The PDK used here is ASAP7 with modified .lib files: the timing, capacitance and power values were changed, while the .lef, .gds and wire RC files are unchanged. All results below are for the modified .lib, and differ from what the original PDK gives.

`config.mk`:
```
export PLATFORM = asap7
export DESIGN_NAME = ps2_scan_sequencer
export DESIGN_NICKNAME = d
export VERILOG_FILES = /design/src/rtl/ps2_scan_sequencer.sv
export SDC_FILE = /design/constraint.sdc
export NUM_CORES = 1
export LEC_CHECK = 0
export BC_NLDM_LIB_FILES = /design/modified/asap7sc7p5t_AO_RVT_FF_nldm_211120.lib /design/modified/asap7sc7p5t_INVBUF_RVT_FF_nldm_220122.lib /design/modified/asap7sc7p5t_OA_RVT_FF_nldm_211120.lib /design/modified/asap7sc7p5t_SIMPLE_RVT_FF_nldm_211120.lib /design/modified/asap7sc7p5t_SEQ_RVT_FF_nldm_220123.lib
export BUFFER_PORTS_ARGS = -buffer_cell BUFx4_ASAP7_75t_R
export CAP_MARGIN = 20
export CORE_ASPECT_RATIO = 1.4
export CORE_UTILIZATION = 60
export CORNER = BC
export CTS_CLUSTER_SIZE = 28
export DETAILED_ROUTE_END_ITERATION = 7
export GPL_TIMING_DRIVEN = 0
export PLACE_DENSITY = 0.83
export SYNTH_ARGS = -nofsm -noshare
export SYNTH_HDL_FRONTEND = slang
export SYNTH_SLANG_ARGS = --single-unit
```
`constraint.sdc`:
```
# times in ps, capacitances in fF
create_clock -name clk -period 300 [get_ports clk]
set_clock_uncertainty 20 [all_clocks]
set_input_delay 0 -clock clk [delete_from_list [all_inputs] [get_ports clk]]
set_output_delay 0 -clock clk [all_outputs]
set_load 0.5 [all_outputs]
```
`src/rtl/ps2_scan_sequencer.sv`:
```
// PS/2 scan-code sequencer: pops bytes from the receiver FIFO, strips F0/E0 prefixes,
// tracks modifiers, reads the make2ascii LUT and hands one key event per sequence downstream.
module ps2_scan_sequencer #(
    parameter int unsigned LUT_LAT = 1,
    parameter int unsigned CNT_W   = 8
) (
    input  logic             clk,
    input  logic             clr,
    input  logic             ready,
    input  logic [7:0]       scan_data,
    input  logic             overflow,
    output logic             nextdata_n,
    output logic [7:0]       lut_addr,
    input  logic [7:0]       lut_q,
    output logic             key_valid,
    input  logic             key_ack,
    output logic [7:0]       key_code,
    output logic [7:0]       key_ascii,
    output logic             key_break,
    output logic             key_ext,
    output logic             shift,
    output logic             ctrl,
    output logic             caps,
    output logic [CNT_W-1:0] press_count,
    output logic             ovf_sticky
);

    typedef enum logic [2:0] {StIdle, StPop, StSettle, StLook, StEmit} state_e;

    localparam logic [1:0] LatLast = 2'(LUT_LAT);

    state_e           state_q, state_d;
    logic [7:0]       byte_q, byte_d, held_q, held_d, addr_q, addr_d;
    logic [7:0]       code_q, code_d, ascii_q, ascii_d;
    logic             brk_pend_q, brk_pend_d, ext_pend_q, ext_pend_d;
    logic             brk_q, brk_d, ext_q, ext_d;
    logic             shift_q, shift_d, ctrl_q, ctrl_d, caps_q, caps_d, ovf_q, ovf_d;
    logic [CNT_W-1:0] count_q, count_d;
    logic [1:0]       lat_q, lat_d;

    logic       is_shift, is_ctrl, is_caps, is_mod, is_make;
    logic       shift_new, ctrl_new, caps_new;
    logic [7:0] ascii_new;

    assign is_shift  = (byte_q == 8'h12) || (byte_q == 8'h59);
    assign is_ctrl   = (byte_q == 8'h14);
    assign is_caps   = (byte_q == 8'h58);
    assign is_mod    = is_shift || is_ctrl || is_caps;
    assign is_make   = !brk_pend_q;
    assign shift_new = is_shift ? is_make : shift_q;
    assign ctrl_new  = is_ctrl ? is_make : ctrl_q;
    // Auto-repeat makes of caps lock arrive with held_q already 0x58 and must not toggle.
    assign caps_new  = caps_q ^ (is_caps && is_make && (held_q != 8'h58));

    always_comb begin
        if (ext_pend_q) begin
            ascii_new = 8'h00;
        end else if ((shift_new ^ caps_new) && (lut_q >= 8'h61) && (lut_q <= 8'h7a)) begin
            ascii_new = lut_q - 8'h20;
        end else begin
            ascii_new = lut_q;
        end
    end

    always_comb begin
        state_d    = state_q;
        byte_d     = byte_q;
        held_d     = held_q;
        addr_d     = addr_q;
        code_d     = code_q;
        ascii_d    = ascii_q;
        brk_pend_d = brk_pend_q;
        ext_pend_d = ext_pend_q;
        brk_d      = brk_q;
        ext_d      = ext_q;
        shift_d    = shift_q;
        ctrl_d     = ctrl_q;
        caps_d     = caps_q;
        count_d    = count_q;
        lat_d      = lat_q;
        ovf_d      = ovf_q | overflow;

        unique case (state_q)
            StIdle: begin
                if (ready) begin
                    byte_d  = scan_data;
                    state_d = StPop;
                end
            end
            StPop: state_d = StSettle;
            StSettle: begin
                if (byte_q == 8'hf0) begin
                    brk_pend_d = 1'b1;
                    state_d    = StIdle;
                end else if (byte_q == 8'he0) begin
                    ext_pend_d = 1'b1;
                    state_d    = StIdle;
                end else begin
                    addr_d  = byte_q;
                    lat_d   = 2'd0;
                    state_d = StLook;
                end
            end
            StLook: begin
                if (lat_q == LatLast) begin
                    shift_d = shift_new;
                    ctrl_d  = ctrl_new;
                    caps_d  = caps_new;
                    ascii_d = ascii_new;
                    if (is_make) begin
                        if (!is_mod && (byte_q != held_q)) begin
                            count_d = count_q + CNT_W'(1);
                        end
                        held_d = byte_q;
                    end else if (byte_q == held_q) begin
                        held_d = 8'h00;
                    end
                    code_d     = byte_q;
                    brk_d      = brk_pend_q;
                    ext_d      = ext_pend_q;
                    brk_pend_d = 1'b0;
                    ext_pend_d = 1'b0;
                    state_d    = StEmit;
                end else begin
                    lat_d = lat_q + 2'd1;
                end
            end
            StEmit: begin
                if (key_ack) begin
                    state_d = StIdle;
                end
            end
            default: state_d = StIdle;
        endcase
    end

    always_ff @(posedge clk or posedge clr) begin
        if (clr) begin
            state_q    <= StIdle;
            byte_q     <= 8'h00;
            held_q     <= 8'h00;
            addr_q     <= 8'h00;
            code_q     <= 8'h00;
            ascii_q    <= 8'h00;
            brk_pend_q <= 1'b0;
            ext_pend_q <= 1'b0;
            brk_q      <= 1'b0;
            ext_q      <= 1'b0;
            shift_q    <= 1'b0;
            ctrl_q     <= 1'b0;
            caps_q     <= 1'b0;
            ovf_q      <= 1'b0;
            count_q    <= '0;
            lat_q      <= 2'd0;
        end else begin
            state_q    <= state_d;
            byte_q     <= byte_d;
            held_q     <= held_d;
            addr_q     <= addr_d;
            code_q     <= code_d;
            ascii_q    <= ascii_d;
            brk_pend_q <= brk_pend_d;
            ext_pend_q <= ext_pend_d;
            brk_q      <= brk_d;
            ext_q      <= ext_d;
            shift_q    <= shift_d;
            ctrl_q     <= ctrl_d;
            caps_q     <= caps_d;
            ovf_q      <= ovf_d;
            count_q    <= count_d;
            lat_q      <= lat_d;
        end
    end

    assign nextdata_n  = (state_q != StPop);
    assign key_valid   = (state_q == StEmit);
    assign lut_addr    = addr_q;
    assign key_code    = code_q;
    assign key_ascii   = ascii_q;
    assign key_break   = brk_q;
    assign key_ext     = ext_q;
    assign shift       = shift_q;
    assign ctrl        = ctrl_q;
    assign caps        = caps_q;
    assign press_count = count_q;
    assign ovf_sticky  = ovf_q;

endmodule

```
`asap7_excerpts/config.mk`:
```
# Some lines of asap7/config.mk
# The design's config.mk overrides what is set with ?=.
export DONT_USE_CELLS          = *x1p*_ASAP7* *xp*_ASAP7*
export DONT_USE_CELLS          += SDF* ICG*
export PLACE_DENSITY ?= 0.60
export MIN_ROUTING_LAYER       ?= M2
export MIN_CLK_ROUTING_LAYER   ?= M4
export MAX_ROUTING_LAYER       ?= M7
```
`asap7_excerpts/tech.lef`:
```
# Some lines of asap7/lef/asap7_tech_1x_201209.lef
LAYER M2
  TYPE ROUTING ;
  DIRECTION HORIZONTAL ;
  WIDTH 0.018 ;
  PITCH 0.045 0.036 ;
END M2
LAYER M3
  TYPE ROUTING ;
  DIRECTION VERTICAL ;
  PITCH 0.036 ;
  WIDTH 0.018 ;
END M3
LAYER M4
  TYPE ROUTING ;
  DIRECTION HORIZONTAL ;
  PITCH 0.048 ;
  WIDTH 0.024 ;
END M4
LAYER M5
  TYPE ROUTING ;
  DIRECTION VERTICAL ;
  PITCH 0.048 ;
  WIDTH 0.024 ;
END M5
LAYER M6
  TYPE ROUTING ;
  DIRECTION HORIZONTAL ;
  PITCH 0.064 ;
  WIDTH 0.032 ;
END M6
LAYER M7
  TYPE ROUTING ;
  DIRECTION VERTICAL ;
  PITCH 0.064 ;
  WIDTH 0.032 ;
  TYPE ROUTING ;
  DIRECTION VERTICAL ;
END M7
# Some lines of asap7/lef/asap7sc7p5t_28_R_1x_220121a.lef
SITE asap7sc7p5t
  CLASS CORE ;
  SIZE 0.054 BY 0.270 ;
END asap7sc7p5t
```
`asap7_excerpts/setRC.tcl`:
```
# Some lines of asap7/setRC.tcl
# kohm/um and fF/um, for estimates until the routed wires are extracted.
set_layer_rc -layer M2 -resistance 4.62311E-02 -capacitance 1.84542E-01
set_layer_rc -layer M3 -resistance 3.63251E-02 -capacitance 1.53955E-01
set_layer_rc -layer M4 -resistance 2.03083E-02 -capacitance 1.89434E-01
set_layer_rc -layer M5 -resistance 1.93005E-02 -capacitance 1.71593E-01
set_layer_rc -layer M6 -resistance 1.18619E-02 -capacitance 1.76146E-01
set_layer_rc -layer M7 -resistance 1.25311E-02 -capacitance 1.47030E-01
set_wire_rc -signal -resistance 3.23151E-02 -capacitance 1.73323E-01
set_wire_rc -clock -resistance 5.13971E-02 -capacitance 1.44549E-01
```
`asap7_excerpts/modified/cells.lib`:
```
/* modified .lib (not the original values) */
/* An excerpt, not the whole library; the values are the modified ones that the flow read. It holds,
   for a selection of cell families, the type with the most instances after synthesis of run 1. Some
   cells of the worst setup path after synthesis of run 1 are included. Delay tables are given for
   some arcs of that path, cut to the rows and columns near its slews and loads. Further tables are
   examples, with their first few index points only. All files have the units and conditions of the
   first. Other cells, attributes and tables are omitted. */
/* /design/modified/asap7sc7p5t_AO_RVT_FF_nldm_211120.lib (modified) */
library (asap7sc7p5t_AO_RVT_FF_nldm_211120) {
  delay_model : table_lookup;
  capacitive_load_unit (1,ff);
  leakage_power_unit : "1pW";
  time_unit : "1ps";
  voltage_unit : "1V";
  input_threshold_pct_fall : 50;
  input_threshold_pct_rise : 50;
  nom_voltage : 0.77;
  output_threshold_pct_fall : 50;
  output_threshold_pct_rise : 50;
  slew_lower_threshold_pct_fall : 10;
  slew_lower_threshold_pct_rise : 10;
  slew_upper_threshold_pct_fall : 90;
  slew_upper_threshold_pct_rise : 90;
  lu_table_template (delay_template_7x7_x1) {
    variable_1 : input_net_transition;
    variable_2 : total_output_net_capacitance;
  }
  cell (AO21x1_ASAP7_75t_R) {
    area : 0.08748;
    leakage_power () {
      value : 146.807;
    }
    pin (Y) {
      direction : output;
      function : "(A1 * A2) + (B)";
      timing () {
        related_pin : "A1";
        timing_sense : positive_unate;
        timing_type : combinational;
        cell_rise (delay_template_7x7_x1) {
          index_1 ("5, 10");
          index_2 ("0.72, 1.44");
          values ( \
            "9.59829, 11.369", \
            "10.2817, 12.0553" \
          );
        }
      }
    }
    pin (A1) {
      direction : input;
      capacitance : 0.80601;
      rise_capacitance : 0.80601;
      fall_capacitance : 0.795076;
    }
    pin (A2) {
      direction : input;
      capacitance : 0.824425;
      rise_capacitance : 0.824425;
      fall_capacitance : 0.824201;
    }
    pin (B) {
      direction : input;
      capacitance : 0.824802;
      rise_capacitance : 0.814863;
      fall_capacitance : 0.824802;
    }
  }
}
/* /design/modified/asap7sc7p5t_INVBUF_RVT_FF_nldm_220122.lib (modified) */
library (asap7sc7p5t_INVBUF_RVT_FF_nldm_211120) {
  lu_table_template (delay_template_7x7_x1) {
    variable_1 : input_net_transition;
    variable_2 : total_output_net_capacitance;
  }
  power_lut_template (power_template_7x7_x1) {
    variable_1 : input_transition_time;
    variable_2 : total_output_net_capacitance;
  }
  cell (BUFx2_ASAP7_75t_R) {
    area : 0.0729;
    leakage_power () {
      value : 140.036;
    }
    pin (Y) {
      direction : output;
      function : "A";
    }
    pin (A) {
      direction : input;
      capacitance : 0.69245;
      rise_capacitance : 0.69245;
      fall_capacitance : 0.692047;
    }
  }
  cell (BUFx3_ASAP7_75t_R) {
    area : 0.08748;
    pin (Y) {
      direction : output;
      function : "A";
      timing () {
        related_pin : "A";
        timing_sense : positive_unate;
        timing_type : combinational;
        cell_rise (delay_template_7x7_x1) {
          index_1 ("5, 10");
          index_2 ("5.76, 11.52, 23.04");
          values ( \
            "12.7731, 16.9717, 25.095", \
            "13.9549, 18.1475, 26.2718" \
          );
        }
      }
    }
    pin (A) {
      direction : input;
      capacitance : 0.832216;
      rise_capacitance : 0.832039;
      fall_capacitance : 0.832216;
    }
  }
  cell (INVx1_ASAP7_75t_R) {
    area : 0.04374;
    leakage_power () {
      value : 63.9278;
    }
    pin (Y) {
      direction : output;
      function : "!A";
      timing () {
        related_pin : "A";
        timing_sense : negative_unate;
        timing_type : combinational;
        cell_fall (delay_template_7x7_x1) {
          index_1 ("5, 10, 20");
          index_2 ("2.88, 5.76, 11.52");
          values ( \
            "7.39431, 12.4634, 22.5759", \
            "8.64097, 13.6607, 23.7543", \
            "10.9128, 16.1494, 26.1709" \
          );
        }
      }
      internal_power () {
        related_pin : "A";
        rise_power (power_template_7x7_x1) {
          index_1 ("5, 10, 20");
          index_2 ("0.72, 1.44");
          values ( \
            "0.152992, 0.157567", \
            "0.147305, 0.150059", \
            "0.149291, 0.150367" \
          );
        }
      }
    }
    pin (A) {
      direction : input;
      capacitance : 0.683716;
      rise_capacitance : 0.683678;
      fall_capacitance : 0.683716;
    }
  }
}
/* /design/modified/asap7sc7p5t_OA_RVT_FF_nldm_211120.lib (modified) */
library (asap7sc7p5t_OA_RVT_FF_nldm_211120) {
  lu_table_template (delay_template_7x7_x1) {
    variable_1 : input_net_transition;
    variable_2 : total_output_net_capacitance;
  }
  power_lut_template (power_template_7x7_x1) {
    variable_1 : input_transition_time;
    variable_2 : total_output_net_capacitance;
  }
  cell (OA21x2_ASAP7_75t_R) {
    area : 0.10206;
    leakage_power () {
      value : 223.763;
    }
    pin (Y) {
      direction : output;
      function : "(A1 * B) + (A2 * B)";
      timing () {
        related_pin : "A1";
        timing_sense : positive_unate;
        timing_type : combinational;
        cell_rise (delay_template_7x7_x1) {
          index_1 ("5, 10");
          index_2 ("1.44, 2.88, 5.76");
          values ( \
            "12.7819, 14.85, 18.3924", \
            "13.9762, 16.0448, 19.5845" \
          );
        }
      }
      internal_power () {
        related_pin : "B";
        when : "(!A1 * A2)";
        rise_power (power_template_7x7_x1) {
          index_1 ("5, 10");
          index_2 ("1.44, 2.88, 5.76");
          values ( \
            "0.141504, 0.148052, 0.15535", \
            "0.137659, 0.143773, 0.151458" \
          );
        }
      }
    }
    pin (A1) {
      direction : input;
      capacitance : 0.908985;
      rise_capacitance : 0.896876;
      fall_capacitance : 0.908985;
    }
    pin (A2) {
      direction : input;
      capacitance : 0.95328;
      rise_capacitance : 0.95328;
      fall_capacitance : 0.953179;
    }
    pin (B) {
      direction : input;
      capacitance : 0.935392;
      rise_capacitance : 0.935392;
      fall_capacitance : 0.925;
    }
  }
}
/* /design/modified/asap7sc7p5t_SIMPLE_RVT_FF_nldm_211120.lib (modified) */
library (asap7sc7p5t_SIMPLE_RVT_FF_nldm_250407) {
  lu_table_template (delay_template_7x7) {
    variable_1 : input_net_transition;
    variable_2 : total_output_net_capacitance;
  }
  cell (AND3x1_ASAP7_75t_R) {
    area : 0.08748;
    cell_leakage_power : 174.747;
    leakage_power () {
      value : 174.747;
    }
    pin (Y) {
      direction : output;
      function : "(A * B * C)";
    }
    pin (A) {
      direction : input;
      capacitance : 0.823186;
      rise_capacitance : 0.822052;
      fall_capacitance : 0.823186;
    }
    pin (B) {
      direction : input;
      capacitance : 0.771683;
      rise_capacitance : 0.771683;
      fall_capacitance : 0.757608;
    }
    pin (C) {
      direction : input;
      capacitance : 0.813225;
      rise_capacitance : 0.813225;
      fall_capacitance : 0.798182;
    }
  }
  cell (AND5x1_ASAP7_75t_R) {
    area : 0.11664;
    pin (Y) {
      direction : output;
      function : "(A * B * C * D * E)";
      timing () {
        related_pin : "E";
        timing_sense : positive_unate;
        timing_type : combinational;
        cell_rise (delay_template_7x7) {
          index_1 ("20, 40, 80");
          index_2 ("5.76, 11.52");
          values ( \
            "32.3347, 43.7905", \
            "33.4145, 44.9094", \
            "34.8035, 46.4291" \
          );
        }
      }
    }
    pin (A) {
      direction : input;
      capacitance : 0.712884;
      rise_capacitance : 0.710532;
      fall_capacitance : 0.712884;
    }
    pin (B) {
      direction : input;
      capacitance : 0.656509;
      rise_capacitance : 0.656509;
      fall_capacitance : 0.643744;
    }
    pin (C) {
      direction : input;
      capacitance : 0.654729;
      rise_capacitance : 0.654729;
      fall_capacitance : 0.640826;
    }
    pin (D) {
      direction : input;
      capacitance : 0.654323;
      rise_capacitance : 0.654323;
      fall_capacitance : 0.639658;
    }
    pin (E) {
      direction : input;
      capacitance : 0.70611;
      rise_capacitance : 0.70611;
      fall_capacitance : 0.69035;
    }
  }
  cell (NAND2x1_ASAP7_75t_R) {
    area : 0.08748;
    cell_leakage_power : 164.301;
    leakage_power () {
      value : 164.301;
    }
    pin (Y) {
      direction : output;
      function : "(!A) + (!B)";
    }
    pin (A) {
      direction : input;
      capacitance : 1.35951;
      rise_capacitance : 1.35951;
      fall_capacitance : 1.31709;
    }
    pin (B) {
      direction : input;
      capacitance : 1.36149;
      rise_capacitance : 1.35946;
      fall_capacitance : 1.36149;
    }
  }
  cell (NAND3x1_ASAP7_75t_R) {
    area : 0.16038;
    pin (Y) {
      direction : output;
      function : "(!A) + (!B) + (!C)";
      timing () {
        related_pin : "B";
        timing_sense : negative_unate;
        timing_type : combinational;
        cell_rise (delay_template_7x7) {
          index_1 ("5, 10, 20, 40");
          index_2 ("1.44, 2.88");
          values ( \
            "13.936, 18.7788", \
            "15.8616, 20.7558", \
            "19.9317, 24.8637", \
            "26.3755, 32.5929" \
          );
        }
      }
    }
    pin (A) {
      direction : input;
      capacitance : 1.79006;
      rise_capacitance : 1.7845;
      fall_capacitance : 1.79006;
    }
    pin (B) {
      direction : input;
      capacitance : 1.74127;
      rise_capacitance : 1.74127;
      fall_capacitance : 1.68472;
    }
    pin (C) {
      direction : input;
      capacitance : 1.6801;
      rise_capacitance : 1.6801;
      fall_capacitance : 1.61747;
    }
  }
  cell (NOR2x1_ASAP7_75t_R) {
    area : 0.08748;
    cell_leakage_power : 88.9934;
    leakage_power () {
      value : 88.9934;
    }
    pin (Y) {
      direction : output;
      function : "(!A * !B)";
      timing () {
        related_pin : "A";
        timing_sense : negative_unate;
        timing_type : combinational;
        cell_rise (delay_template_7x7) {
          index_1 ("5, 10, 20");
          index_2 ("0.72, 1.44, 2.88");
          values ( \
            "8.51189, 10.8817, 15.5169", \
            "10.0408, 12.4863, 17.1446", \
            "12.0106, 14.9263, 20.1024" \
          );
        }
      }
    }
    pin (A) {
      direction : input;
      capacitance : 1.43806;
      rise_capacitance : 1.38963;
      fall_capacitance : 1.43806;
    }
    pin (B) {
      direction : input;
      capacitance : 1.45753;
      rise_capacitance : 1.45753;
      fall_capacitance : 1.45494;
    }
  }
  cell (OR3x1_ASAP7_75t_R) {
    area : 0.08748;
    cell_leakage_power : 105.57;
    leakage_power () {
      value : 105.57;
    }
    pin (Y) {
      direction : output;
      function : "(A) + (B) + (C)";
    }
    pin (A) {
      direction : input;
      capacitance : 0.960932;
      rise_capacitance : 0.960932;
      fall_capacitance : 0.959126;
    }
    pin (B) {
      direction : input;
      capacitance : 0.901385;
      rise_capacitance : 0.884146;
      fall_capacitance : 0.901385;
    }
    pin (C) {
      direction : input;
      capacitance : 0.950014;
      rise_capacitance : 0.93075;
      fall_capacitance : 0.950014;
    }
  }
  cell (OR3x2_ASAP7_75t_R) {
    area : 0.10206;
    pin (Y) {
      direction : output;
      function : "(A) + (B) + (C)";
      timing () {
        related_pin : "B";
        timing_sense : positive_unate;
        timing_type : combinational;
        cell_rise (delay_template_7x7) {
          index_1 ("5, 10");
          index_2 ("1.44, 2.88");
          values ( \
            "8.90353, 10.5598", \
            "10.0595, 11.7125" \
          );
        }
      }
    }
    pin (A) {
      direction : input;
      capacitance : 0.962219;
      rise_capacitance : 0.962219;
      fall_capacitance : 0.960698;
    }
    pin (B) {
      direction : input;
      capacitance : 0.901307;
      rise_capacitance : 0.883899;
      fall_capacitance : 0.901307;
    }
    pin (C) {
      direction : input;
      capacitance : 0.94581;
      rise_capacitance : 0.926641;
      fall_capacitance : 0.94581;
    }
  }
  cell (OR5x1_ASAP7_75t_R) {
    area : 0.11664;
    pin (Y) {
      direction : output;
      function : "(A) + (B) + (C) + (D) + (E)";
      timing () {
        related_pin : "E";
        timing_sense : positive_unate;
        timing_type : combinational;
        cell_fall (delay_template_7x7) {
          index_1 ("5, 10, 20, 40");
          index_2 ("1.44, 2.88, 5.76");
          values ( \
            "25.6657, 29.4779, 35.7686", \
            "26.2782, 30.0985, 36.3844", \
            "27.3563, 31.1712, 37.4478", \
            "29.1268, 32.9456, 39.2455" \
          );
        }
      }
    }
    pin (A) {
      direction : input;
      capacitance : 0.83399;
      rise_capacitance : 0.83399;
      fall_capacitance : 0.831191;
    }
    pin (B) {
      direction : input;
      capacitance : 0.768043;
      rise_capacitance : 0.751293;
      fall_capacitance : 0.768043;
    }
    pin (C) {
      direction : input;
      capacitance : 0.765097;
      rise_capacitance : 0.747535;
      fall_capacitance : 0.765097;
    }
    pin (D) {
      direction : input;
      capacitance : 0.765694;
      rise_capacitance : 0.746767;
      fall_capacitance : 0.765694;
    }
    pin (E) {
      direction : input;
      capacitance : 0.825624;
      rise_capacitance : 0.805492;
      fall_capacitance : 0.825624;
    }
  }
  cell (TIEHIx1_ASAP7_75t_R) {
    area : 0.04374;
    cell_leakage_power : 1.63456;
    leakage_power () {
      value : 1.63456;
    }
    pin (H) {
      direction : output;
      function : "1";
    }
  }
  cell (XNOR2x1_ASAP7_75t_R) {
    area : 0.17496;
    cell_leakage_power : 325.9;
    leakage_power () {
      value : 325.9;
    }
    pin (Y) {
      direction : output;
      function : "(A * B) + (!A * !B)";
      timing () {
        related_pin : "A";
        timing_sense : non_unate;
        timing_type : combinational;
        cell_rise (delay_template_7x7) {
          index_1 ("5, 10");
          index_2 ("0.72, 1.44");
          values ( \
            "8.59954, 10.8974", \
            "10.4186, 12.6731" \
          );
        }
      }
    }
    pin (A) {
      direction : input;
      capacitance : 2.10153;
      rise_capacitance : 2.04573;
      fall_capacitance : 2.10153;
    }
    pin (B) {
      direction : input;
      capacitance : 2.12405;
      rise_capacitance : 2.10619;
      fall_capacitance : 2.12405;
    }
  }
}
/* /design/modified/asap7sc7p5t_SEQ_RVT_FF_nldm_220123.lib (modified) */
library (asap7sc7p5t_SEQ_RVT_FF_nldm_220123) {
  lu_table_template (delay_template_7x7) {
    variable_1 : input_net_transition;
    variable_2 : total_output_net_capacitance;
  }
  power_lut_template (passive_power_template_7x1) {
    variable_1 : input_transition_time;
  }
  cell (DFFASRHQNx1_ASAP7_75t_R) {
    area : 0.37908;
    leakage_power () {
      value : 419.476;
    }
    pin (QN) {
      direction : output;
      function : "IQN";
      timing () {
        related_pin : "CLK";
        timing_sense : non_unate;
        timing_type : rising_edge;
        cell_rise (delay_template_7x7) {
          index_1 ("5, 10");
          index_2 ("0.72, 1.44");
          values ( \
            "25.8607, 28.3331", \
            "26.9213, 29.4007" \
          );
        }
      }
    }
    pin (CLK) {
      direction : input;
      capacitance : 0.558499;
      rise_capacitance : 0.558499;
      fall_capacitance : 0.558283;
      internal_power () {
        when : "(!D * !RESETN * !SETN * !QN)";
        rise_power (passive_power_template_7x1) {
          index_1 ("5, 10, 20");
          values ( \
            "0.217425, 0.214279, 0.211232" \
          );
        }
      }
    }
    pin (D) {
      direction : input;
      capacitance : 0.692006;
      rise_capacitance : 0.692006;
      fall_capacitance : 0.688767;
    }
    pin (RESETN) {
      direction : input;
      capacitance : 0.891229;
      rise_capacitance : 0.891229;
      fall_capacitance : 0.888336;
    }
    pin (SETN) {
      direction : input;
      capacitance : 1.29255;
      rise_capacitance : 1.28994;
      fall_capacitance : 1.29255;
    }
    ff (IQN,IQNN) {
      clear : "!SETN";
      clocked_on : "CLK";
      next_state : "!D";
      preset : "!RESETN";
    }
  }
}
```
# results with the modified .lib
Use of the excerpt's cells after synthesis of run 1
Instances and area: DFFASRHQNx1 (number 61, total area 23.124 µm²); INVx1 (number 60, total area 2.624 µm²); OA21x2 (number 27, total area 2.756 µm²); AO21x1 (number 27, total area 2.362 µm²); AND3x1 (number 19, total area 1.662 µm²); NAND2x1 (number 19, total area 1.662 µm²); OR3x1 (number 9, total area 0.787 µm²); BUFx2 (number 9, total area 0.656 µm²); XNOR2x1 (number 7, total area 1.225 µm²); AND5x1 (number 5, total area 0.583 µm²); OR5x1 (number 5, total area 0.583 µm²); BUFx3 (number 4, total area 0.350 µm²); NOR2x1 (number 4, total area 0.350 µm²); NAND3x1 (number 1, total area 0.160 µm²); OR3x2 (number 1, total area 0.102 µm²); TIEHIx1 (number 1, total area 0.044 µm²); types not in the excerpt (18) (number 47, total area 6.182 µm²); all cells (number 306, total area 45.213 µm²).

Slew, load and delay along the worst setup path after synthesis of run 1
Ideal clock, no wire load.

Path type: register to register. Clock arrival at the launching flip-flop: 0.0 ps.

Arcs: DFFASRHQNx1 (arc CLK -> QN, edges rise -> rise, slew at the input 0.0 ps, fanout 1, load 0.83 fF, cell delay 25.2 ps, output arrival 25.2 ps); BUFx3 (arc A -> Y, edges rise -> rise, slew at the input 10.0 ps, fanout 6, load 7.17 fF, cell delay 15.0 ps, output arrival 40.2 ps); INVx1 (arc A -> Y, edges rise -> fall, slew at the input 13.8 ps, fanout 4, load 3.44 fF, cell delay 10.5 ps, output arrival 50.6 ps); OR4x1 (arc C -> Y, edges fall -> fall, slew at the input 14.8 ps, fanout 2, load 1.73 fF, cell delay 22.6 ps, output arrival 73.2 ps); OR5x1 (arc E -> Y, edges fall -> fall, slew at the input 11.2 ps, fanout 3, load 3.18 fF, cell delay 30.9 ps, output arrival 104.1 ps); NAND3x1 (arc B -> Y, edges fall -> rise, slew at the input 17.8 ps, fanout 3, load 2.73 fF, cell delay 23.4 ps, output arrival 127.5 ps); AND5x1 (arc E -> Y, edges rise -> rise, slew at the input 33.7 ps, fanout 1, load 0.88 fF, cell delay 23.4 ps, output arrival 150.9 ps); OR3x2 (arc B -> Y, edges rise -> rise, slew at the input 9.7 ps, fanout 1, load 0.69 fF, cell delay 9.1 ps, output arrival 160.0 ps).

Arrival: 160.0 ps. Data required time: 269.9 ps. Setup slack: 109.9 ps.

# results with the modified .lib
==> results.json, run 1 <==
{
  "outcome": "complete, no violations",
  "fin_util_pct": 89.9,
  "grt_start_max_net_pins": 28,
  "critPathArrivalTime_ps": 214,
  "wl_per_cell_um": 1.81,
  "place.gp.congestion": 0.539,
  "hold_viol_final": 0,
  "die_width_um": 9.34,
  "synth_top_cell_by_area": "DFFASRHQNx1",
  "min_to": "key_ascii[0]$_DFFE_PP0P_",
  "clk_latency_ps": 38,
  "rows": 37,
  "drive_gt1_share_pct": 43.5,
  "rr_startpoint": "byte_q[5]$_DFFE_PP0P_",
  "die-height_um": 12.3,
  "die_area_sq_um": 115,
  "fin_cells": 617,
  "cp-start-kind": "flop",
  "syn_to_final_growth_pct": 44.8,
  "final_cell_mix": "118 x BUFx2, 61 x INVx1, 61 x DFFASRHQNx1, 61 x TIEHIx1, 59 x BUFx4",
  "yosysUniqueCellTypes": 34,
  "drv_cap": 0,
  "critPathCaptureType": "flop",
  "root_buffer": "BUFx2",
  "final_common_cell": "BUFx2",
  "finalCriticalPeriod_ps": 206,
  "post_cts_resized": 0,
  "yosysTopAreaCellShare_pct": 51.1,
  "hp-start": "lut_q[0]",
  "drt-total-wl_um": 1120,
  "clk_pin_slew_ps": 22,
  "irDropWorstVdd_uv": 8280,
  "power.density_nw_per_um2": 24400,
  "gr-total-overflow": 0,
  "start_util_pct": 62.1,
  "diodes": 0,
  "worstPathRequired_ps": 308,
  "dp.cells": 501,
  "fmax_ghz": 4.85,
  "cts_max_level": 3,
  "reg2reg_to": "key_ascii[5]$_DFFE_PP0P_",
  "numCtsBuffers": 9,
  "synth.area.top_cells": "DFFASRHQNx1 51%, OA21x2 6.1%, INVx1 5.8%",
  "ys_seq_area_share_pct": 51.1,
  "postRouteAntennaNets": 0,
  "syn_avg_cell_area_sq_um": 0.148,
  "cts_tree": "built",
  "fin_nets": 559,
  "cp_max_fo": 6,
  "hold-worst-slack_ps": 1.46,
  "rsz0062_at_grt": "no",
  "io_buffers": 59,
  "tightest_slew_ps": 79.8,
  "setup_viol_count_final": 0,
  "netlist_area_sq_um": 45.2,
  "critical_path_class": "reg -> reg",
  "grt_usage_pct": 12.5,
  "fin_ws_ps": 93.9,
  "clk_path_buf_depth": 2,
  "drtPass1Iterations": 4,
  "dp_hpwl_um": 680,
  "grt_pass1_vias": 3636,
  "ff2ff_path_depth": 7,
  "max_slew_margin_pct": 75.1,
  "via_per_inst": 6.17,
  "num_io_pins": 61,
  "hp-class": "in -> reg",
  "via_count": 3807,
  "regToRegSetupSlack_ps": 94,
  "ys_seq_elements": 61,
  "drv_slew": 0,
  "yosys_warnings": 1,
  "netlist_instances": 306,
  "cts_sinks": 61,
  "core_area_sq_um": 72.8,
  "grt_first_pass_wirelength_um": 1790,
  "post-place-ws_ps": 101,
  "power.leakage_uw": 0.0647,
  "fin_setup_tns_ps": 0,
  "fill_cells": 248,
  "drt_iter0_drc": 81,
  "period_share_pct": 68.7,
  "min_delay_path_depth": 7,
  "route.detailed.drc": 0
}
==> cells in the mapped netlist <==
cell type / instances
OR4x1: 3
INVx1: 60
BUFx6f: 3
NOR2x1: 4
AND5x1: 5
AO32x1: 2
OR5x1: 5
OA211x2: 1
TIEHIx1: 1
AO21x1: 27
OR2x2: 1
XOR2x2: 4
NAND2x2: 1
AOI21x1: 3
NAND2x1: 19
BUFx2: 9
OA21x2: 27
OR3x2: 1
OR3x1: 9
AND3x2: 1
XOR2x1: 4
NAND3x1: 1
AND3x1: 19
AND4x1: 4
AND2x2: 5
DFFASRHQNx1: 61
AOI221x1: 1
OAI22x1: 9
BUFx4f: 1
XNOR2x1: 7
INVx2: 1
OAI21x1: 2
BUFx3: 4
AND5x2: 1
==> per-stage QoR <==
step	power, uW	cell area (sq um)
2_1_floorplan	999	47.8
3_3_place_gp	1210	56.0
3_5_place_dp	1220	56.5
4_1_cts	1570	65.3
5_1_grt	1650	65.4
6_report	1600	65.4
==> cell families (layout without fill, tap and decap cells) <==
kind of cell,after synthesis,after routing,share of synthesized area (%)
xor gates and xnor gates,15,15,5.68
DFF,61,61,51.1
AOI/OAI and AO/OA,72,72,16.7
and+or+nand+nor,79,79,17.0
buffers and inverters,78,255,9.38
other,1,61,0.0967
==> critical path, cell delays in order (launching register included) <==
cell and delay, ps:
DFFASRHQNx1 30, BUFx3 16, INVx1 13, OR4x1 24, OR5x1 32, NAND3x1 26, AND5x1 24, OR3x2 9
==> worst max-delay path by stage <==
stage                          start                       end  slack [ps]  depth (start not counted)
3_3_place_gp   byte_q[5]$_DFFE_PP0P_  key_ascii[5]$_DFFE_PP0P_         102                          7
5_1_grt        byte_q[6]$_DFFE_PP0P_      lat_q[0]$_DFFE_PP0P_          91                          7
6_report       byte_q[5]$_DFFE_PP0P_  key_ascii[5]$_DFFE_PP0P_          94                          7
4_1_cts        byte_q[5]$_DFFE_PP0P_  key_ascii[5]$_DFFE_PP0P_          98                          7
2_1_floorplan  byte_q[5]$_DFFE_PP0P_  key_ascii[5]$_DFFE_PP0P_         110                          7
3_5_place_dp   byte_q[5]$_DFFE_PP0P_  key_ascii[5]$_DFFE_PP0P_         101                          7
==> where the power goes <==
part           internal (uW)  leakage (uW)  switching (uW)
clock network            116       0.00199             126
logic                    474        0.0472             482
registers                305        0.0155            94.1
==> registers in the layout (all words and copies together), names as in the netlist, 2 cells and up <==
register and count:
key_code 8, key_ascii 8, byte_q 8, lat_q 2, state_q 3, lut_addr 8
press_count 8, held_q 8
==> repair_timing <==
| action | in CTS | in global routing |
|---|---|---|
| hold buffers | 98 | 2 |
| endpoints found under the hold margin | 35 | 2 |
| setup buffers | 0 | 0 |
==> layout make-up <==
cell class / instances / area [sq um] / area share, %
sequential: 61 / 23.1 / 35.3
buffer: 17 / 1.56 / 2.38
clock inverter: 3 / 0.204 / 0.312
multi-input combinational: 166 / 17.8 / 27.2
timing repair buffer: 161 / 13.8 / 21.1
tie: 61 / 2.67 / 4.08
inverter: 61 / 2.68 / 4.10
clock buffer: 13 / 1.41 / 2.16
tap: 74 / 2.16 / 3.30
==> routing by layer <==
| layer | vias up | GRT usage (%) | wire length (um) |
|---|---|---|---|
| M1 | 1393 | - | - |
| M2 | 2040 | 24.1 | 331 |
| M3 | 316 | 28.8 | 627 |
| M4 | 58 | 2.89 | 102 |
| M5 | 0 | 4.97 | 56 |
| M6 | 0 | 0 | 0 |
| M7 | - | 0 | 0 |
Power figures use the tool's default switching activity.
==> run 2, diff against run 1 <==
- CORE_UTILIZATION: 60 -> 57
- PLACE_DENSITY: 0.83 -> 0.79
- clock period: 300 -> 200 ps (I/O delays scaled with it)
# results with the modified .lib
==> results.json, run 2 (same netlist as run 1, synthesis figures left out) <==
{
  "rsz0062_at_grt": "yes",
  "gr-total-overflow": 0,
  "place.gp.congestion": 0.523,
  "hp-class": "in -> reg",
  "m4WireLength_um": 110,
  "violations": "setup timing",
  "tightest_slew_ps": 77.5,
  "critPathCaptureType": "flop",
  "via_count": 3715,
  "root_buffer": "BUFx2",
  "diodes": 0,
  "critical_path_class": "reg -> reg",
  "hold_viol_final": 0,
  "startpoint": "byte_q[2]$_DFFE_PP0P_",
  "die_area_sq_um": 119,
  "hold-worst-slack_ps": 1.77,
  "core_area_sq_um": 76.5,
  "cts_sinks": 61,
  "drv_cap": 0,
  "die_width_um": 9.53,
  "power.leakage_uw": 0.0641,
  "numCtsBuffers": 9,
  "multi_input_area_sq_um": 17.9,
  "drive_gt1_share_pct": 42.6,
  "io_buffers": 59,
  "power.density_nw_per_um2": 35800,
  "drt_iter0_drc": 73,
  "outcome": "complete, but fails checks",
  "wl_m3_um": 554,
  "clk_latency_ps": 37,
  "final_common_cell": "BUFx2",
  "route.detailed.drc": 0,
  "period_share_pct": 100,
  "setup_viol_count_final": 2,
  "grt_pass1_vias": 3555,
  "max_slew_margin_pct": 75.8,
  "cp-start-kind": "flop",
  "syn_to_final_growth_pct": 43.9,
  "place_area_sq_um": 56.6,
  "finalCriticalPeriod_ps": 201,
  "grt_usage_pct": 11.0,
  "drt-total-wl_um": 1010,
  "die-height_um": 12.5,
  "clk_pin_slew_ps": 18,
  "num_io_pins": 61,
  "fmax_ghz": 4.99,
  "fin_ws_ps": -0.601,
  "start_util_pct": 59.1,
  "via_per_inst": 6.03,
  "cts_max_level": 3,
  "cp_max_fo": 8,
  "fin_util_pct": 85.1,
  "hp-start": "lut_q[5]",
  "cts_tree": "built",
  "grt_first_pass_wirelength_um": 1660,
  "final_cell_mix": "115 x BUFx2, 65 x INVx1, 61 x DFFASRHQNx1, 61 x TIEHIx1, 59 x BUFx4",
  "seq_area_sq_um": 23.1,
  "postRouteAntennaNets": 0,
  "grt_start_max_net_pins": 23,
  "clk_path_buf_depth": 2,
  "wl_per_cell_um": 1.64,
  "worstPathRequired_ps": 206,
  "wl_m2_um": 310,
  "rows": 38,
  "critPathArrivalTime_ps": 207,
  "irDropWorstVdd_uv": 9170,
  "dp_hpwl_um": 637,
  "drtPass1Iterations": 3,
  "cts_setup_buffers": 0,
  "fin_area_sq_um": 65.1,
  "fin_nets": 556,
  "fill_cells": 333,
  "routed.top_layer": "M5",
  "drv_slew": 0,
  "rr_startpoint": "byte_q[2]$_DFFE_PP0P_",
  "fin_setup_tns_ps": -0.729
}
run 2: changes by cell type in the layout (fill, tap and decap cells not counted), moves of 2 or more:
cell and change:
BUFx12 +2, BUFx2 -3, BUFx8 -3, INVx1 +4
run 2: metrics by stage:
stage | instances | power (uW) | worst slack [ps]
2_1_floorplan | 366 | 1500 | 9.87
3_3_place_gp | 501 | 1810 | 1.60
3_5_place_dp | 503 | 1820 | 0.561
4_1_cts | 616 | 2300 | 0.214
5_1_grt | 616 | 2410 | -2.53
6_report | 616 | 2330 | -0.601
run 2: worst max-delay path, cell delays in order, from the launching register on:
cell and delay, ps:
DFFASRHQNx1 31, BUFx4f 16, NAND2x1 21, OR5x1 24, AND5x2 28, AND5x1 26
XNOR2x1 19
run 2: path summary, 6_finish.rpt:
kind	end	slack (ps)	cells after the start
worst min-delay path	key_ascii[5]$_DFFE_PP0P_	2	6
worst max-delay path	press_count[7]$_DFFE_PP0P_	-0.6	6
worst min register to register	press_count[6]$_DFFE_PP0P_	12	1
worst max register to register	press_count[7]$_DFFE_PP0P_	-0.6	6
min in group asynchronous	lat_q[1]$_DFFE_PP0P_	3	7
max in group asynchronous	key_code[1]$_DFFE_PP0P_	123	7
run 2: power breakdown:
| group | switching (uW) | total (uW) | internal, uW |
|---|---|---|---|
| registers | 139 | 597 | 458 |
| clock network | 175 | 313 | 139 |
| logic | 707 | 1420 | 712 |
run 2: layout make-up:
type                       count  share of cell area [%]
tie                           61                    4.10
tap                           76                    3.41
multi-input combinational    166                    27.4
clock buffer                  11                    1.73
buffer                        17                    2.44
timing repair buffer         158                    20.9
clock inverter                 5                   0.336
inverter                      61                    4.12
sequential                    61                    35.5
run 2: timing repair:
action / CTS / global route
setup endpoints to repair: 3 / 7
hold endpoints to repair: 37 / 0
hold buffers: 97 / 0
gates resized for setup: 1 / 1
pin swaps: 2 / 3
run 2: routing by layer:
layer	track usage, %	up-vias
M1	-	1390
M2	21.6	2003
M3	24.9	276
M4	3.11	46
M5	4.00	0
M6	0	0
M7	0	-
==> run 3, diff against run 2 <==
- CORE_MARGIN: unset -> 0.75
- clock period: 200 -> 210 ps (I/O delays scaled with it)
# results with the modified .lib
==> results.json, run 3 (same netlist as run 1, synthesis figures left out) <==
{
  "fin_area_sq_um": 66.0,
  "critPathArrivalTime_ps": 212,
  "die-height_um": 12.0,
  "grt_pass1_vias": 3607,
  "hold_viol_final": 0,
  "route.detailed.drc": 0,
  "final_cell_mix": "120 x BUFx2, 61 x DFFASRHQNx1, 61 x TIEHIx1",
  "regToRegSetupSlack_ps": 6,
  "grt_first_pass_wirelength_um": 1750,
  "die_width_um": 9.03,
  "io_buffers": 59,
  "drv_slew": 0,
  "wl_m2_um": 318,
  "clk_pin_slew_ps": 19,
  "min_delay_path_depth": 7,
  "max_slew_margin_pct": 75.0,
  "worstPathRequired_ps": 217,
  "reg2reg_to": "press_count[6]$_DFFE_PP0P_",
  "core_area_sq_um": 77.0,
  "rsz0062_at_grt": "no",
  "wl_per_cell_um": 1.70,
  "critPathCaptureType": "flop",
  "drtPass1Iterations": 3,
  "hp-start": "lut_q[7]",
  "fmax_ghz": 4.89,
  "die_area_sq_um": 109,
  "cts_hold_buf": 102,
  "finalCriticalPeriod_ps": 204,
  "postRouteAntennaNets": 0,
  "fin_nets": 561,
  "outcome": "complete, no violations",
  "place_area_sq_um": 56.6,
  "p_total_uw": 2330,
  "drive_gt1_share_pct": 43.9,
  "m4WireLength_um": 103,
  "cts_tree": "built",
  "start_util_pct": 58.7,
  "power.leakage_uw": 0.0654,
  "drv_cap": 0,
  "cp-start-kind": "flop",
  "cts_sinks": 61,
  "final_common_cell": "BUFx2",
  "rr_startpoint": "byte_q[2]$_DFFE_PP0P_",
  "power.density_nw_per_um2": 35400,
  "via_count": 3779,
  "syn_to_final_growth_pct": 46.0,
  "num_io_pins": 61,
  "hp-class": "in -> reg",
  "diodes": 0,
  "wl_m3_um": 608,
  "cts_max_level": 3,
  "fin_cells": 621,
  "clk_path_buf_depth": 2,
  "cp_max_fo": 8,
  "dp.cells": 503,
  "root_buffer": "BUFx2",
  "drt_iter0_drc": 66,
  "period_share_pct": 97.3,
  "via_per_inst": 6.09,
  "dp_hpwl_um": 638,
  "clk_latency_ps": 38,
  "fin_util_pct": 85.7,
  "numCtsBuffers": 9,
  "min_to": "key_ascii[7]$_DFFE_PP0P_",
  "rows": 38,
  "drt-total-wl_um": 1060,
  "grt_usage_pct": 12.8,
  "fin_setup_tns_ps": 0,
  "ff2ff_path_depth": 6,
  "grt_start_max_net_pins": 26,
  "post_cts_resized": 0,
  "gr-total-overflow": 0,
  "place.gp.congestion": 0.548,
  "critical_path_class": "reg -> reg",
  "setup_viol_count_final": 0,
  "tightest_slew_ps": 80.0,
  "cts_setup_buffers": 0,
  "routed.top_layer": "M5",
  "irDropWorstVdd_uv": 9960
}
-- run 3: changes by cell type in the layout (fill, tap and decap cells not counted), sizes merged --
cell / previous run / this run
BUF: 186 / 195
INV: 66 / 62
-- run 3: per-stage QoR --
| stage | hold WS, ps | setup WS [ps] |
|---|---|---|
| after floorplan | -16.8 | 19.9 |
| after global placement | -3.43 | 12.4 |
| after detailed placement | -2.99 | 11.8 |
| after CTS | 0.121 | 8.94 |
| after global routing | 0.277 | 1.87 |
| final | 2.09 | 5.64 |
-- run 3: how the worst max path moves through the flow --
stage                          start                         end  depth (start not counted)  slack [ps]
2_1_floorplan  byte_q[5]$_DFFE_PP0P_    key_ascii[5]$_DFFE_PP0P_                          7          20
3_3_place_gp   byte_q[2]$_DFFE_PP0P_  press_count[6]$_DFFE_PP0P_                          6          12
3_5_place_dp   byte_q[2]$_DFFE_PP0P_  press_count[6]$_DFFE_PP0P_                          6          12
4_1_cts        byte_q[2]$_DFFE_PP0P_  press_count[7]$_DFFE_PP0P_                          6           9
5_1_grt        byte_q[5]$_DFFE_PP0P_    key_ascii[5]$_DFFE_PP0P_                          7           2
6_report       byte_q[2]$_DFFE_PP0P_  press_count[6]$_DFFE_PP0P_                          6           6
-- run 3: cell type report --
type | count | area [sq um]
plain buffers | 17 | 1.56
clock buffers | 15 | 1.88
clock inverters | 1 | 0.0729
fillers | 310 | 11.0
inverters | 61 | 2.68
multi-input cells | 166 | 17.8
flip-flops and latches | 61 | 23.1
well taps | 76 | 2.22
tie cells | 61 | 2.67
repair buffers | 163 | 14.0
-- run 3: per-layer routing --
layer,vias to the layer above,GRT usage [%]
M7,-,0
M6,0,0
M5,0,3.48
M4,42,3.48
M3,285,29.3
M2,2052,26.0
M1,1400,-
-- run 3: worst max-delay path, cell delays in order (launching register included) --
cell and delay (ps):
DFFASRHQNx1 30, BUFx3 18, XOR2x2 31, OR5x1 16, AND5x2 29, AND5x1 26
XNOR2x1 19
-- run 3: where the power goes --
part / switching [uW] / internal [uW]
Sequential: 134 / 436
Clock: 176 / 229
Combinational: 680 / 678
